**src/rtl/approx_sub_pkg.sv**
```systemverilog
// Shared constants and parameter-legality check for the approximate subtractor.
// The error monitor is enabled by defining APPROX_SUB_ERRMON_EN.
package approx_sub_pkg;

    localparam int DEF_WIDTH       = 12;
    localparam int DEF_APPROX_BITS = 4;
    localparam int DEF_SPLIT       = 8;
    localparam int ERR_CNT_W       = 16;

    function automatic bit params_legal(input int width, input int approx_bits, input int split);
        return (approx_bits >= 0) && (approx_bits < split) && (split < width);
    endfunction

endpackage

```
**src/rtl/approx_sub_slice.sv**
```systemverilog
// Combinational borrow-ripple subtractor slice: {bout, d} = a - b - bin.
module approx_sub_slice #(
    parameter int W = 4
) (
    input  logic [W-1:0] a,
    input  logic [W-1:0] b,
    input  logic         bin,
    output logic [W-1:0] d,
    output logic         bout
);

    logic brw;

    // NOTE: blocking assignments here model the ripple within one evaluation;
    // every output gets a default first so no latch is inferred.
    always_comb begin
        d   = '0;
        brw = bin;
        for (int i = 0; i < W; i++) begin
            d[i] = a[i] ^ b[i] ^ brw;
            brw  = (~a[i] & b[i]) | (~(a[i] ^ b[i]) & brw);
        end
        bout = brw;
    end

endmodule

```
**src/rtl/approx_sub12u_pipe.sv**
```systemverilog
// Two-stage valid/ready approximate subtractor: low APPROX_BITS copied from A,
// upper bits exact. Optional error monitor via `define APPROX_SUB_ERRMON_EN.
module approx_sub12u_pipe
    import approx_sub_pkg::*;
#(
    parameter int WIDTH       = DEF_WIDTH,
    parameter int APPROX_BITS = DEF_APPROX_BITS,
    parameter int SPLIT       = DEF_SPLIT
) (
    input  logic             clk,
    input  logic             rst_n,
    input  logic             in_valid,
    output logic             in_ready,
    input  logic [WIDTH-1:0] in_a,
    input  logic [WIDTH-1:0] in_b,
    output logic             out_valid,
    input  logic             out_ready,
    output logic [WIDTH-1:0] out_diff,
    output logic             out_borrow
`ifdef APPROX_SUB_ERRMON_EN
   ,output logic [((APPROX_BITS > 0) ? APPROX_BITS : 1)-1:0] err_max,
    output logic [ERR_CNT_W-1:0]                            err_cnt
`endif
);

    localparam int LO_W = (APPROX_BITS > 0) ? APPROX_BITS : 1;
    localparam int M_W  = SPLIT - APPROX_BITS;
    localparam int H_W  = WIDTH - SPLIT;

    if (!params_legal(WIDTH, APPROX_BITS, SPLIT)) begin : g_param_check
        $error("approx_sub12u_pipe: need 0 <= APPROX_BITS < SPLIT < WIDTH");
    end

    logic            s1_valid;
    logic [H_W-1:0]  s1_a_hi;
    logic [H_W-1:0]  s1_b_hi;
    logic [M_W-1:0]  s1_d_mid;
    logic            s1_borrow;
    logic [LO_W-1:0] s1_a_lo;

    logic [M_W-1:0]   mid_d;
    logic             mid_bout;
    logic [H_W-1:0]   hi_d;
    logic             hi_bout;
    logic [WIDTH-1:0] s2_diff_next;
    logic             s2_advance;

    assign s2_advance = !out_valid || out_ready;
    assign in_ready   = !s1_valid || s2_advance;

    // Borrow-in to the exact region is forced to zero; low bits never borrow.
    approx_sub_slice #(.W(M_W)) u_slice_mid (
        .a    (in_a[SPLIT-1:APPROX_BITS]),
        .b    (in_b[SPLIT-1:APPROX_BITS]),
        .bin  (1'b0),
        .d    (mid_d),
        .bout (mid_bout)
    );

    approx_sub_slice #(.W(H_W)) u_slice_hi (
        .a    (s1_a_hi),
        .b    (s1_b_hi),
        .bin  (s1_borrow),
        .d    (hi_d),
        .bout (hi_bout)
    );

    if (APPROX_BITS > 0) begin : g_lo
        assign s2_diff_next = {hi_d, s1_d_mid, s1_a_lo};
    end else begin : g_exact
        assign s2_diff_next = {hi_d, s1_d_mid};
    end

    // NOTE: sequential state uses non-blocking assignments only; data registers
    // are cleared by reset too, so outputs read 0 straight after reset.
    always_ff @(posedge clk) begin
        if (!rst_n) begin
            s1_valid   <= 1'b0;
            s1_a_hi    <= '0;
            s1_b_hi    <= '0;
            s1_d_mid   <= '0;
            s1_borrow  <= 1'b0;
            s1_a_lo    <= '0;
            out_valid  <= 1'b0;
            out_diff   <= '0;
            out_borrow <= 1'b0;
        end else begin
            if (in_ready) begin
                s1_valid <= in_valid;
            end
            if (in_valid && in_ready) begin
                s1_a_hi   <= in_a[WIDTH-1:SPLIT];
                s1_b_hi   <= in_b[WIDTH-1:SPLIT];
                s1_d_mid  <= mid_d;
                s1_borrow <= mid_bout;
                s1_a_lo   <= in_a[LO_W-1:0];
            end
            if (s2_advance) begin
                out_valid <= s1_valid;
            end
            if (s1_valid && s2_advance) begin
                out_diff   <= s2_diff_next;
                out_borrow <= hi_bout;
            end
        end
    end

`ifdef APPROX_SUB_ERRMON_EN
    // The per-result error equals B's discarded low bits, so carry them along.
    logic [LO_W-1:0] s1_b_lo;
    logic [LO_W-1:0] s2_b_lo;

    always_ff @(posedge clk) begin
        if (!rst_n) begin
            s1_b_lo <= '0;
            s2_b_lo <= '0;
            err_max <= '0;
            err_cnt <= '0;
        end else begin
            if (in_valid && in_ready) begin
                s1_b_lo <= in_b[LO_W-1:0];
            end
            if (s1_valid && s2_advance) begin
                s2_b_lo <= s1_b_lo;
            end
            if (out_valid && out_ready) begin
                if (s2_b_lo > err_max) begin
                    err_max <= s2_b_lo;
                end
                if ((s2_b_lo != '0) && (err_cnt != '1)) begin
                    err_cnt <= err_cnt + 1'b1;
                end
            end
        end
    end
`endif

endmodule

```
**config.mk**
```make
export PLATFORM = asap7
export DESIGN_NAME = approx_sub12u_pipe
export DESIGN_NICKNAME = d
export VERILOG_FILES = /design/src/rtl/approx_sub_pkg.sv /design/src/rtl/approx_sub_slice.sv /design/src/rtl/approx_sub12u_pipe.sv
export SDC_FILE = /design/constraint.sdc
export NUM_CORES = 1
export LEC_CHECK = 0
export ABC_AREA = 1
export ABC_CLOCK_PERIOD_IN_PS = 375
export BUFFER_PORTS_ARGS = -buffer_cell BUFx2_ASAP7_75t_R
export CAP_MARGIN = 20
export CORE_ASPECT_RATIO = 0.75
export CORE_UTILIZATION = 36
export CORNER = WC
export DETAILED_ROUTE_END_ITERATION = 7
export GPL_TIMING_DRIVEN = 0
export PLACE_DENSITY = 0.73
export SKIP_CTS_REPAIR_TIMING = 1
export SYNTH_ARGS = -nofsm -noshare
export SYNTH_HDL_FRONTEND = slang
export SYNTH_SLANG_ARGS = --single-unit
export TNS_END_PERCENT = 100
```
**constraint.sdc**
```tcl
# times in ps, capacitances in fF
create_clock -name clk -period 375 [get_ports clk]
set_input_delay 18.75 -clock clk [delete_from_list [all_inputs] [get_ports clk]]
set_output_delay 18.75 -clock clk [all_outputs]
set_load 1 [all_outputs]
```
# ---- Yosys cells after proc, flatten, opt, wreduce, memory -nomap -nowiden
# Cells that the tools add are included.
dict set report totals {
  inputBits 28
  out_inout_bits 15
  register_bits 32
}
dict set report op_classes {
  n_reduce_logical 6
  n_bitwise 52
}
# op n
set ops {}
lappend ops {{$and 1x1->1} 15}
lappend ops {{$not 1->1} 15}
lappend ops {{$xor 1x1->1} 15}
lappend ops {{$or 1x1->1} 7}
lappend ops {{$logic_and 1x1->1} 2}
lappend ops {{$logic_not 1->1} 2}
lappend ops {{$logic_or 1x1->1} 2}

# ---- Logic depth before layout (Yosys ltp)
# Gate-level depths: netlist of the first run.
dict set report depth {
  depth_word 10
  mapped_depth 11
}

# ---- Cells and area by module
# From an unflattened synthesis of the first run, not the netlist that was laid out.
dict set report hier_totals {
  cells_unflattened 183
  hier_area_um2 23.707
}
# mod n_inst seq_area_each_um2 area_per_inst_um2 cells_each
set by_module_without_submodules {}
lappend by_module_without_submodules {approx_sub12u_pipe 1 9.331 20.908 159}
lappend by_module_without_submodules {approx_sub_slice 2 0.000 1.400 12}

# ---- Worst setup path after synthesis of the first run
# No wires, ideal clock.
dict set report synth_timing {
  kind {register -> register}
  startpoint {reg s1_b_hi[0]}
  endpoint {reg out_diff[11]}
  path_stages_with_launch 11
  n_path_buf 0
  slack_ps -41.8
  arrival_time_ps 386.9
  cell_sequence {DFFHQNx1 > INVx1 > FAx1 > INVx1 > FAx1 > INVx1 > FAx1 > INVx1 > FAx1 > OAI21x1 > AOI21x1}
}
dict set report synth_via {
  elab_chain_len 9
  word_cells_on_any_way 10
  cone_classes {bitwise: 10}
}
# element line_no
set synth_rtl {}
lappend synth_rtl {{start: declaration} approx_sub12u_pipe.sv:36} ;# logic [H_W-1:0] s1_b_hi;
lappend synth_rtl {{start signal: assignment} approx_sub12u_pipe.sv:93} ;# s1_b_hi <= in_b[WIDTH-1:SPLIT];
lappend synth_rtl {{$xor 1x1->1} approx_sub_slice.sv:21} ;# brw = (~a[i] & b[i]) | (~(a[i] ^ b[i]) & brw);
lappend synth_rtl {{$not 1->1} approx_sub_slice.sv:21}
lappend synth_rtl {{$and 1x1->1} approx_sub_slice.sv:21}
lappend synth_rtl {{$or 1x1->1 (*)} approx_sub_slice.sv:21}
lappend synth_rtl {{$and 1x1->1 (*)} approx_sub_slice.sv:21}
lappend synth_rtl {{$or 1x1->1 (*)} approx_sub_slice.sv:21}
lappend synth_rtl {{$and 1x1->1 (*)} approx_sub_slice.sv:21}
lappend synth_rtl {{$or 1x1->1 (*)} approx_sub_slice.sv:21}
lappend synth_rtl {{$xor 1x1->1 (*)} approx_sub_slice.sv:20} ;# d[i] = a[i] ^ b[i] ^ brw;
lappend synth_rtl {{via hi_d[3]} approx_sub12u_pipe.sv:43} ;# logic [H_W-1:0] hi_d;
lappend synth_rtl {{end signal: assignment} approx_sub12u_pipe.sv:102} ;# out_diff <= s2_diff_next;
lappend synth_rtl {{end: declaration} approx_sub12u_pipe.sv:18} ;# output logic [WIDTH-1:0] out_diff,
# Mark *: on every way through the listed nets, which the timed path passes. The rest lies on a longest branch.
# A chain may end at the register's enable or synchronous reset.

# ---- Worst setup path in the final report of the first run
# Same ends and word-level chain as after synthesis.

==> results of run 1 <==
power by group:
| part | internal (mW) | switching, mW | leakage (nW) |
|---|---|---|---|
| Sequential | 0.0858 | 0.00330 | 87.7 |
| Combinational | 0.0194 | 0.0227 | 243 |
| Clock | 0.0318 | 0.0260 | 15.1 |
| Total | 0.137 | 0.0520 | 346 |
state kept, by name (all words and copies together), names as in the netlist:
register / count
out_borrow: 1
out_diff: 12
out_valid: 1
s1_a_hi: 4
s1_a_lo: 4
s1_b_hi: 4
s1_borrow: 1
s1_d_mid: 4
s1_valid: 1
worst max-delay path, delay by kind of cell (launching register included):
family	cells	cell delay, ps
buf+inv	4	102
flops	1	87
fa+ha+maj	4	171
compound gates	2	49
layer usage:
metal	up-vias	part of all wire (%)
M1	705	-
M2	804	43
M3	70	45
M4	18	8.0
M5	0	3.9
M6	0	0
M7	-	0
how the worst max path moves through the flow:
| stage | start | endpoint | slack (ps) |
|---|---|---|---|
| 5_1_grt | s1_a_hi[0] | out_diff[11] | -80 |
| 3_3_place_gp | s1_b_hi[0] | out_diff[11] | -53 |
| 3_5_place_dp | s1_borrow | out_diff[11] | -59 |
| 4_1_cts | s1_borrow | out_diff[11] | -68 |
| 6_report | s1_b_hi[0] | out_diff[11] | -56 |
| 2_1_floorplan | s1_b_hi[0] | out_diff[11] | -37 |
per-stage QoR:
step                instance area, µm²  TNS [ps]
floorplan                         23.0     -40.5
global placement                  27.2     -72.5
detailed placement                27.2     -79.6
CTS                               28.1      -154
global route                      31.5      -191
finish                            31.5     -71.3
cells by family after synthesis:
family	after synthesis	share of synthesized area [%]
XOR/XNOR	1	0.697
AND/OR/NAND/NOR	20	8.17
adder cells (fa/ha/maj)	7	6.21
flip-flops	32	40.5
buffers and inverters	54	12.1
AO/OA/AOI/OAI	64	32.3
layout by cell type, fill, tap and decap left out:
cell and n:
BUFx4f_ASAP7_75t_R 2, INVx2_ASAP7_75t_R 3, OA21x2_ASAP7_75t_R 2, INVx1_ASAP7_75t_R 42
NAND2x1_ASAP7_75t_R 16, FAx1_ASAP7_75t_R 7, BUFx6f_ASAP7_75t_R 1, NOR2x1_ASAP7_75t_R 2
BUFx3_ASAP7_75t_R 3, BUFx2_ASAP7_75t_R 89, DFFHQNx1_ASAP7_75t_R 32, OAI21x1_ASAP7_75t_R 31
AOI21x1_ASAP7_75t_R 31, BUFx10_ASAP7_75t_R 2, INVx5_ASAP7_75t_R 1, NAND2x2_ASAP7_75t_R 1
NOR3x2_ASAP7_75t_R 1, XOR2x2_ASAP7_75t_R 1
layout make-up:
type | instances | area (µm²) | share of cell area (%)
Multi-Input combinational cell | 92 | 11.0 | 35.1
Sequential cell | 32 | 9.33 | 29.6
Timing Repair Buffer | 81 | 5.92 | 18.8
Inverter | 46 | 2.11 | 6.72
Tap cell | 50 | 1.46 | 4.63
Clock buffer | 8 | 0.889 | 2.83
Buffer | 8 | 0.729 | 2.32
==> summary by stage, run 1 <==
Status
The run finished, with violations left. The final reports fail on negative setup slack.

Timing
In the post-route analysis, the smallest setup slack over all paths is -56.1 ps. Final hold analysis gives a worst-case slack of 4.72 ps. The fraction of the cycle the final worst path needs is 115%. The number of max-slew violations in the final report is 0. The final count of hold timing violations is 0. At the pin with the least slew margin, the transition time is 141 ps. The worst clock skew on the final layout is around 6 ps. The highest clock rate is 2320 MHz.

Setup repair after global routing could not meet its margin everywhere. Measured against its own limit, the worst slew margin works out to 56.0%. The worst path in the final design needs a cycle of 431 ps, including I/O delays and setup. Setup violations remaining at the end of the flow were counted as 2.

Layout
Excluding fillers, the count of instances in the completed layout stands at around 320. The filler cells instantiated in the layout total 329. At the end of the flow the core is filled with cells to 50.8%.

The net count of the finished layout is 301. In the final layout, the share of cells above drive strength 1 is 39.7%. The area growth from synthesis to layout is 36.7%. The number of antenna diodes is 0.

Clock network
The cell sitting at the root of the clock tree is a BUFx2_ASAP7_75t_R. The number of sinks driven by the clock tree is 32. The clock edge transition at the registers on the reported setup and hold paths is 45 ps. TritonCTS built the clock tree. The number of buffers created by CTS is 5. The clock tree buffer depth is 2. The clock reaches the later pin of the worst-skew pair after 75 ps. The H-tree depth is 2.

GRT
The total track usage is 4.88%. The first global-routing pass estimated 611 µm of wire. The busiest layer in global routing is M2. The largest net degree at the start of global routing is 11.

The via count of the first global-routing pass is roughly 1400. Global routing consumed, on the M3 layer, 7.37% of the routing resources. In the global route stage, M2 resource usage came out at 11.6%. The global route total overflow is 0. The M4 layer usage reported by global route is 2.92%.

Synthesis
The commonest cells after synthesis are INVx1_ASAP7_75t_R, DFFHQNx1_ASAP7_75t_R, AOI21x1_ASAP7_75t_R, OAI21x1_ASAP7_75t_R, NAND2x1_ASAP7_75t_R. The most common cell in the synthesized netlist is INVx1_ASAP7_75t_R. The most common flop cell mapped by yosys is DFFHQNx1_ASAP7_75t_R. For this run, the number of Yosys warnings is 1. The cell type contributing the most total cell area after synthesis is DFFHQNx1_ASAP7_75t_R. The proportion of netlist area held by the largest area contributor is 40.5%.

After synthesis the netlist holds a flip-flop and latch count of 32. Summing the sequential cell areas from Yosys gives 40.5% of the chip area. In the synthesized netlist the async set-or-reset flop fraction comes to 0%. The netlist area before placement is 23.0 µm².

Yosys attributes the largest share of cell area to DFFHQNx1_ASAP7_75t_R, AOI21x1_ASAP7_75t_R, OAI21x1_ASAP7_75t_R, INVx1_ASAP7_75t_R, FAx1_ASAP7_75t_R. The post-synthesis instance total is 178. The number of distinct standard cells referenced by the synthesized netlist is 16. When the netlist entered floorplanning its net count stood at 213. A synthesized cell averages 0.129 µm².

Floorplan
The I/O pin count is 43. The die covers 100 µm². The die is 8.93 µm tall. The initial utilization of the core area, before any placement, comes to 37.2%. The overall die width is 11.2 µm.

The placeable core region is 62.0 µm². The number of rows created at floorplan is 25.

Critical path
The worst-case reg-to-reg path depth is 10. The library cell contributing the largest single delay on the critical path is DFFHQNx1_ASAP7_75t_R. The worst setup path is launched from a flop.

The class of the most critical setup path is reg2reg. The dominant cell type by count on the critical path is FAx1_ASAP7_75t_R. The worst setup path is captured at a flop. Data arrives at the worst endpoint at 484 ps.

The endpoint of the worst-slack reg-to-reg timing path is out_diff[11]. Of all nets on the critical path, the largest fanout is 2. The startpoint of the worst register-to-register path is s1_b_hi[0]. For flop-to-flop paths, the worst setup slack is -56 ps. The largest stage delay on the critical path is about 87 ps. The critical path goes through INVx2 > FAx1 > INVx1 > FAx1 > INVx1 > FAx1 > INVx1 > FAx1 > OAI21x1 > AOI21x1. At the worst endpoint, the required time is 428 ps.

Min path
The destination of the worst hold path is s1_d_mid[2]. The cell count of the worst hold path is 4. The path type of the worst min-delay path is in2reg.

The startpoint identified for the worst hold timing path is in_b[6].

Route
For this block, wires on M2 add up to 166 µm. The total wire length after detailed routing is 386 µm. After detailed routing, the M3 layer carries 172 µm of wire. The via count is 1597. After detailed routing, the average wire length per cell comes to 1.22 µm. The routed design uses around 31 µm of M4 wire.

The violation count after the first detailed-route iteration is 33. After detailed routing, the number of vias per cell comes to ~5.0. The first detailed-routing pass ran for 2 iterations. The count of unresolved DRC violations after routing is 0. The count of nets left with antenna violations once routing finished came out at 0.

Place
Detailed placement ended at an HPWL of 298 µm. The count of buffers from port buffering is 37. The worst setup timing slack at the placement stage is -59.4 ps. Routability-driven placement finished with a final weighted congestion of 0.492. The number of cells in the design after placement is between 200 and 300.

Power
In this run the power density over the cells is 6020 mW/mm². The overall power after layout is approximately 0.19 mW. In this run the static leakage power is 346 nW. The worst-case vdd ir drop is 1770 µV.

Job
The count of maximum capacitance violations is 0.
No activity file was read; power rests on OpenSTA's default activity.
==> run 2: changes to the inputs <==
--- a/config.mk
+++ b/config.mk
@@ -12,10 +12,10 @@
 export CORE_ASPECT_RATIO = 0.75
 export CORE_UTILIZATION = 36
 export CORNER = WC
+export CTS_BUF_LIST = BUFx4_ASAP7_75t_R BUFx8_ASAP7_75t_R
 export DETAILED_ROUTE_END_ITERATION = 7
 export GPL_TIMING_DRIVEN = 0
 export PLACE_DENSITY = 0.73
-export SKIP_CTS_REPAIR_TIMING = 1
 export SYNTH_ARGS = -nofsm -noshare
 export SYNTH_HDL_FRONTEND = slang
 export SYNTH_SLANG_ARGS = --single-unit
==> run 2 against run 1 <==
Count of clock-buffer cells in the layout down 2. Cell count fell by 2.8%. Critical path type unchanged. Register-to-register slack better by 6 ps. The flow still finishes with violations (negative setup slack).
==> summary by stage, run 2 (same netlist as run 1, synthesis figures left out) <==
Status
The run finished, with violations left. The checks that failed: negative setup slack.

Place
The final weighted congestion of routability-driven global placement came to 0.492 (unchanged). The detailed-placement wirelength estimate came to 298 µm (unchanged). The count of buffers from port buffering was 37 (unchanged).

Critical path
The kind of launch point of the worst setup path is a flop. The class of the most critical setup path is reg2reg. The arrival time of the worst setup path was 481 ps (-3 ps). The worst endpoint required time came to 431 ps (+3 ps). The highest net fanout along the worst path is 2 (unchanged). The worst setup path is captured at a flop.

Timing
The number of max-slew violations in the final report came to 0 (unchanged). The final count of hold timing violations is 0 (unchanged). The final number of setup-violating endpoints is 2 (unchanged). The highest clock rate is 2350 MHz (+1.5%). The fraction of the cycle the final worst path needs is 113% (-1.7 points). Setup repair after global routing could not meet its margin everywhere. The pin slew with the least headroom to its limit came to 136 ps (-4.73 ps). The worst setup slack after layout was -49.9 ps (+6.22 ps). The minimum hold slack is 1.63 ps (-3.08 ps). The shortest period the worst path allows is 425 ps (-6.22 ps). The worst slew margin relative to its limit is 57.5% (+1.5 points). The worst clock skew on the final layout was 4.01 ps (-2.01 ps).

Layout
Counting flops per register, the top entry is out_diff. The post-route core utilization is 49.6% (-1.2 points). The number of flip-flops in the largest register is 12 (unchanged). The count of nets after finishing is 292 (-3.0%).

In the layout the commonest cells are BUFx2_ASAP7_75t_R, INVx1_ASAP7_75t_R, DFFHQNx1_ASAP7_75t_R. The layout overhead on the synthesized area is 33.4%. The total of fill cells in the finished design was 320 (-2.7%).

The number of antenna diodes was 0 (unchanged). The most common library cell in the layout ignoring fill and taps is BUFx2_ASAP7_75t_R. The fraction of layout instances using a drive strength above 1 is 37.6% (-2.1 points).

Floorplan
The number of rows created at floorplan came to 25 (unchanged). The effective utilization at floorplan was 37.2% (unchanged). The I/O pin count is 43 (unchanged).

The vertical extent of the die is 8.93 µm (unchanged). The overall die width is 11.2 µm (unchanged). The die outline area is 100 µm² (unchanged).

The placeable core region came to 62.0 µm² (unchanged).

Route
The number of nets with antenna violations after routing came to 0 (unchanged). The total wire length after detailed routing is 369 µm (-4.4%). The length of routed wiring on M2 is 167 µm (+0.60%). The via count was 1553 (-2.8%). The total M4 wirelength after detailed routing is 30 µm (-3.2%). The routed wire length on M3 came to 153 µm (-11%). The violation count after the first detailed-route iteration came to 30 (-9.1%).

The final routed wire length divided by cell count was 1.20 µm (-1.6%). The detailed-route vias per instance is 5.04 (about the same). The first-pass detailed-route iteration total was 2 (unchanged). The count of unresolved DRC violations after routing came to 0 (unchanged).

Clock network
TritonCTS built the clock tree. The CTS root buffer is BUFx4_ASAP7_75t_R. The clock tree buffer depth was 2 (unchanged). The clock latency on the worst-skew pair was 77 ps (about the same).

The number of buffers created by CTS is 5 (unchanged). The number of sinks driven by the clock tree is 32 (unchanged). The clock edge transition at the registers on the reported setup and hold paths is 30 ps (-15 ps).

The H-tree depth was 2 (unchanged).

GRT
The global-route wire length before repair is 645 µm (+5.6%). The via count of the first global-routing pass is 1502 (+6.5%). The global route total overflow came to 0 (unchanged). The largest net degree at the start of global routing is 11 (unchanged).

The total track usage is 5.13% (+0.25 points).

Power
The standby leakage power is 334 nW (-3.4%). The power density normalized to cell area came to 5960 mW/mm² (-0.87%). The worst-case vdd ir drop was 1660 µV (-6.2%).

Job
The count of maximum capacitance violations is 0 (unchanged).

Min path
The path type of the worst min-delay path is in2reg.
==> run 2: path summary, 6_finish.rpt <==
check	start	end	slack [ps]	cells after the start
max	s1_b_hi[0]	out_diff[11]	-50	10
min	in_a[9]	s1_a_hi[1]	2	4
max reg2reg	s1_b_hi[0]	out_diff[11]	-50	10
min reg2reg	out_diff[1]	out_diff[1]	78	1
==> run 2: per-stage QoR <==
stage / setup slack [ps] / instance area, µm² / TNS (ps) / cells / power (mW)
3_5_place_dp: -59.4 / 27.2 / -79.6 / 265 / 0.129
2_1_floorplan: -36.8 / 23.0 / -40.5 / 178 / 0.120
5_1_grt: -74.4 / 30.7 / -119 / 308 / 0.190
6_report: -49.9 / 30.7 / -62.6 / 308 / 0.183
3_3_place_gp: -53.0 / 27.2 / -72.5 / 265 / 0.129
4_1_cts: -55.8 / 29.8 / -126 / 297 / 0.184
==> run 2: layer usage <==
layer,vias to the layer above,share of wire [%],global-route usage [%]
M7,-,0,0
M5,0,4.9,2.15
M6,0,0,0
M1,687,-,-
M2,790,45,12.3
M4,21,8.1,2.88
M3,55,41,8.10
==> run 2: power by group <==
group / internal (mW) / switching [mW] / total, mW
combinational: 0.0185 / 0.0223 / 0.0410
sequential: 0.0862 / 0.00332 / 0.0896
clock: 0.0268 / 0.0257 / 0.0525
total: 0.132 / 0.0513 / 0.183
==> run 2: cell type report <==
cell class	count	area, µm²	area share (%)
clock inverters	2	0.117	0.380
plain buffers	8	0.700	2.28
well taps	50	1.46	4.75
repair buffers	72	5.26	17.1
inverters	46	2.11	6.89
multi-input cells	92	11.0	35.9
clock buffers	6	0.685	2.23
flip-flops and latches	32	9.33	30.4
==> run 2: critical path, cell delays in order, from the launching register on <==
cell and delay [ps]:
DFFHQNx1_ASAP7_75t_R 82, INVx2_ASAP7_75t_R 19, FAx1_ASAP7_75t_R 34, INVx1_ASAP7_75t_R 27
FAx1_ASAP7_75t_R 34, INVx1_ASAP7_75t_R 28, FAx1_ASAP7_75t_R 34, INVx1_ASAP7_75t_R 27
FAx1_ASAP7_75t_R 68, OAI21x1_ASAP7_75t_R 27, AOI21x1_ASAP7_75t_R 22
==> run 2: repair_timing <==
item / CTS / global route
setup endpoints to repair: 3 / 4
setup buffers: 1 / 8
hold buffers: 23 / 3
pin swaps: 1 / 1
gates resized for setup: 1 / 1
hold endpoints to repair: 21 / 3
==> run 3: changes to the inputs <==
--- a/config.mk
+++ b/config.mk
@@ -7,7 +7,7 @@
 export LEC_CHECK = 0
 export ABC_AREA = 1
 export ABC_CLOCK_PERIOD_IN_PS = 375
-export BUFFER_PORTS_ARGS = -buffer_cell BUFx2_ASAP7_75t_R
+export BUFFER_PORTS_ARGS = -buffer_cell BUFx4_ASAP7_75t_R
 export CAP_MARGIN = 20
 export CORE_ASPECT_RATIO = 0.75
 export CORE_UTILIZATION = 36
@@ -19,4 +19,4 @@
 export SYNTH_ARGS = -nofsm -noshare
 export SYNTH_HDL_FRONTEND = slang
 export SYNTH_SLANG_ARGS = --single-unit
-export TNS_END_PERCENT = 100
+export TNS_END_PERCENT = 30
==> run 3 against run 2 <==
The run still ends with negative setup slack unresolved. Flip-flop and latch count did not move. Cell count decreased by 7.1%. Critical path type unchanged. Non-clock buffer count shrank 21. First-iteration DRC count grew 53%. Worst hold slack better by 1.2 ps. Count of clock-buffer cells in the layout unchanged. Sequential power barely moved.
==> summary by stage, run 3 (same netlist as run 1, synthesis figures left out) <==
Layout
The top cell types in the final layout, fill and taps aside, are INVx1_ASAP7_75t_R, BUFx4_ASAP7_75t_R, DFFHQNx1_ASAP7_75t_R. Relative to the synthesized area, the layout overhead comes to 31.3%. The post-route core utilization came to 48.8% (-0.78 points). The number of antenna diodes was 0 (unchanged). The number of flip-flops in the largest register is 12 (unchanged). The fraction of layout instances using a drive strength above 1 is 31.8% (-5.8 points). The count of nets after finishing is 271 (-7.2%). The final cell count without fillers is 286 (-7.1%). The combined area of the multi-input logic cells is 11.0 µm² (unchanged). The register with the most flip-flops in the final layout is out_diff. The total of fill cells in the finished design was 346 (+8.1%). The post-route cell area came to 30.2 µm² (-1.6%).

The area taken by flip-flops and latches is 9.33 µm² (unchanged).

Critical path
The worst endpoint required time is 431 ps (about the same). The highest net fanout along the worst path is 2 (unchanged). STA classifies the critical path startpoint as a flop.

The worst setup path is captured at a flop. The flop-to-flop setup slack is -52 ps (-2 ps). By startpoint and endpoint, the worst setup path is classified as reg2reg. The arrival time of the worst setup path is 482 ps (about the same).

Route
The length of routed wiring on M2 is 156 µm (-6.6%). The detailed-route vias per instance was 5.11 (+1.3%). The number of nets with antenna violations after routing is 0 (unchanged).

The final routed wire length divided by cell count is 1.21 µm (+0.98%). The first-pass detailed-route iteration total was 2 (unchanged). The violation count after the first detailed-route iteration is 46 (+53%). The routed wire length on M3 is 138 µm (-9.8%). The total wire length after detailed routing is 346 µm (-6.2%). The total M4 wirelength after detailed routing is 33 µm (+10%). The count of unresolved DRC violations after routing is 0 (unchanged). The via count is 1461 (-5.9%).

Timing
The worst clock skew on the final layout is 4.20 ps (+0.193 ps). The fraction of the cycle the final worst path needs is 114% (+0.49 points). The pin slew with the least headroom to its limit is 139 ps (+3.27 ps). The final number of setup-violating endpoints is 3 (+1).

The worst setup slack after layout is -51.7 ps (-1.83 ps). The number of max-slew violations in the final report is 0 (unchanged). The shortest period the worst path allows came to 427 ps (+1.83 ps). Setup repair after global routing could not meet its margin everywhere.

The minimum hold slack is 2.79 ps (+1.16 ps). The highest clock rate is 2340 MHz (-0.43%). The final count of hold timing violations is 0 (unchanged). The worst slew margin relative to its limit is 56.4% (-1.0 points).

Status
The final reports fail on negative setup slack. The flow ran to the end, but the final reports show violations.

Floorplan
The die outline area is 100 µm² (unchanged). The overall die width is 11.2 µm (unchanged). The vertical extent of the die is 8.93 µm (unchanged). The number of rows created at floorplan came to 25 (unchanged). The effective utilization at floorplan is 37.2% (unchanged). The I/O pin count is 43 (unchanged).

The placeable core region came to 62.0 µm² (unchanged).

Place
The count of buffers from port buffering is 37 (unchanged). The final weighted congestion of routability-driven global placement is 0.489 (-0.73%). The number of cells in the design after placement is 265 (unchanged). The worst setup timing slack at the placement stage is -56.9 ps (+2.49 ps). The post-placement cell area is 28.3 µm² (+4.0%). The detailed-placement wirelength estimate is 291 µm (-2.1%).

Min path
The min-delay analysis places its worst path in the category in2reg.

GRT
The total track usage is 4.97% (-0.16 points). The layer flagged by global routing as most heavily used is M2. The via count of the first global-routing pass is 1491 (-0.73%).

The M2 layer usage reported by global route is 11.5% (-0.75 points). The global route total overflow came to 0 (unchanged). The global-route M3 utilization is 8.00% (-0.096 points). The M4 layer usage reported by global route came to 2.72% (-0.16 points). The global-route wire length before repair was 636 µm (-1.4%). The largest net degree at the start of global routing was 11 (unchanged).

Power
The standby leakage power is 343 nW (+2.5%). The relative contribution of sequential cells to total power is 50.1% (+1.2 points). The clock network power share is 26.6% (-2.1 points). The part of the total power dissipated in combinational logic is 23.3% (+0.9 points). The switching part of the total is 27.6% (-0.40 points). The internal portion of total power was 0.129 mW (-1.7%). The net load switching power came to 0.0494 mW (-3.6%). The worst-case vdd ir drop came to 1860 µV (+12%). The power density normalized to cell area came to 5920 mW/mm² (-0.68%).

Clock network
The number of sinks driven by the clock tree came to 32 (unchanged). The clock edge transition at the registers on the reported setup and hold paths was 29 ps (about the same). The number of buffers created by CTS was 5 (unchanged). The H-tree depth was 2 (unchanged). The CTS root buffer is BUFx4_ASAP7_75t_R.

The clock tree buffer depth is 2 (unchanged). The number of buffers added for setup after CTS is 0 (-1). The clock latency on the worst-skew pair was 76 ps (about the same). The TritonCTS clock tree is done.

Job
The count of maximum capacitance violations is 0 (unchanged).
run 3: cell count changes in the layout (fill, tap and decap cells not counted):
cell | before | now
BUFx6f_ASAP7_75t_R | 1 | 3
BUFx8_ASAP7_75t_R | 1 | 0
INVx3_ASAP7_75t_R | 0 | 1
BUFx4_ASAP7_75t_R | 5 | 42
BUFx3_ASAP7_75t_R | 4 | 2
INVx2_ASAP7_75t_R | 5 | 3
BUFx2_ASAP7_75t_R | 75 | 18
run 3: power groups by stage:
stage	Combinational (mW)	Clock (mW)	Sequential, mW
after floorplan	0.0277	0	0.0920
after global placement	0.0399	0	0.0923
after detailed placement	0.0403	0	0.0924
after CTS	0.0423	0.0484	0.0897
after global routing	0.0446	0.0505	0.0900
final	0.0418	0.0476	0.0896
run 3: what timing repair did:
item | 4_1_cts | 5_1_grt
hold buffers | 14 | 0
endpoints found under the setup margin | 3 | 6
pin swaps | 2 | 1
resized for setup | 1 | 6
hold endpoints to repair | 18 | 0
run 3: metrics by stage:
stage / TNS [ps] / power, mW
floorplan: -42.7 / 0.120
global placement: -73.6 / 0.132
detailed placement: -81.9 / 0.133
CTS: -107 / 0.180
global route: -154 / 0.185
finish: -70.5 / 0.179
run 3: per-layer routing:
layer  up-vias  part of all wire [%]
M6           0                     0
M1         644                     -
M7           -                     0
M3          60                    40
M2         737                    45
M4          20                   9.5
M5           0                   5.2
run 3: worst max-delay path, cell delays in order, from the launching register on:
cell                  delay [ps]
DFFHQNx1_ASAP7_75t_R          82
INVx2_ASAP7_75t_R             22
FAx1_ASAP7_75t_R              35
INVx1_ASAP7_75t_R             28
FAx1_ASAP7_75t_R              34
INVx1_ASAP7_75t_R             29
FAx1_ASAP7_75t_R              35
INVx1_ASAP7_75t_R             28
FAx1_ASAP7_75t_R              65
OAI21x1_ASAP7_75t_R           26
AOI21x1_ASAP7_75t_R           22
run 3: path summary, 6_finish.rpt:
check	from	end	cells after the start
worst min register to register	out_diff[7]	out_diff[7]	1
worst min-delay path	rst_n	out_diff[0]	4
worst max-delay path	s1_b_hi[0]	out_diff[11]	10
worst max register to register	s1_b_hi[0]	out_diff[11]	10
run 3: final cells by class:
cell class              count  share of cell area [%]
plain buffers               8                    2.51
clock buffers               6                    2.03
repair buffers             51                    16.0
multi-input cells          92                    36.5
well taps                  50                    4.82
flip-flops and latches     32                    30.9
clock inverters             1                   0.193
inverters                  46                    7.04
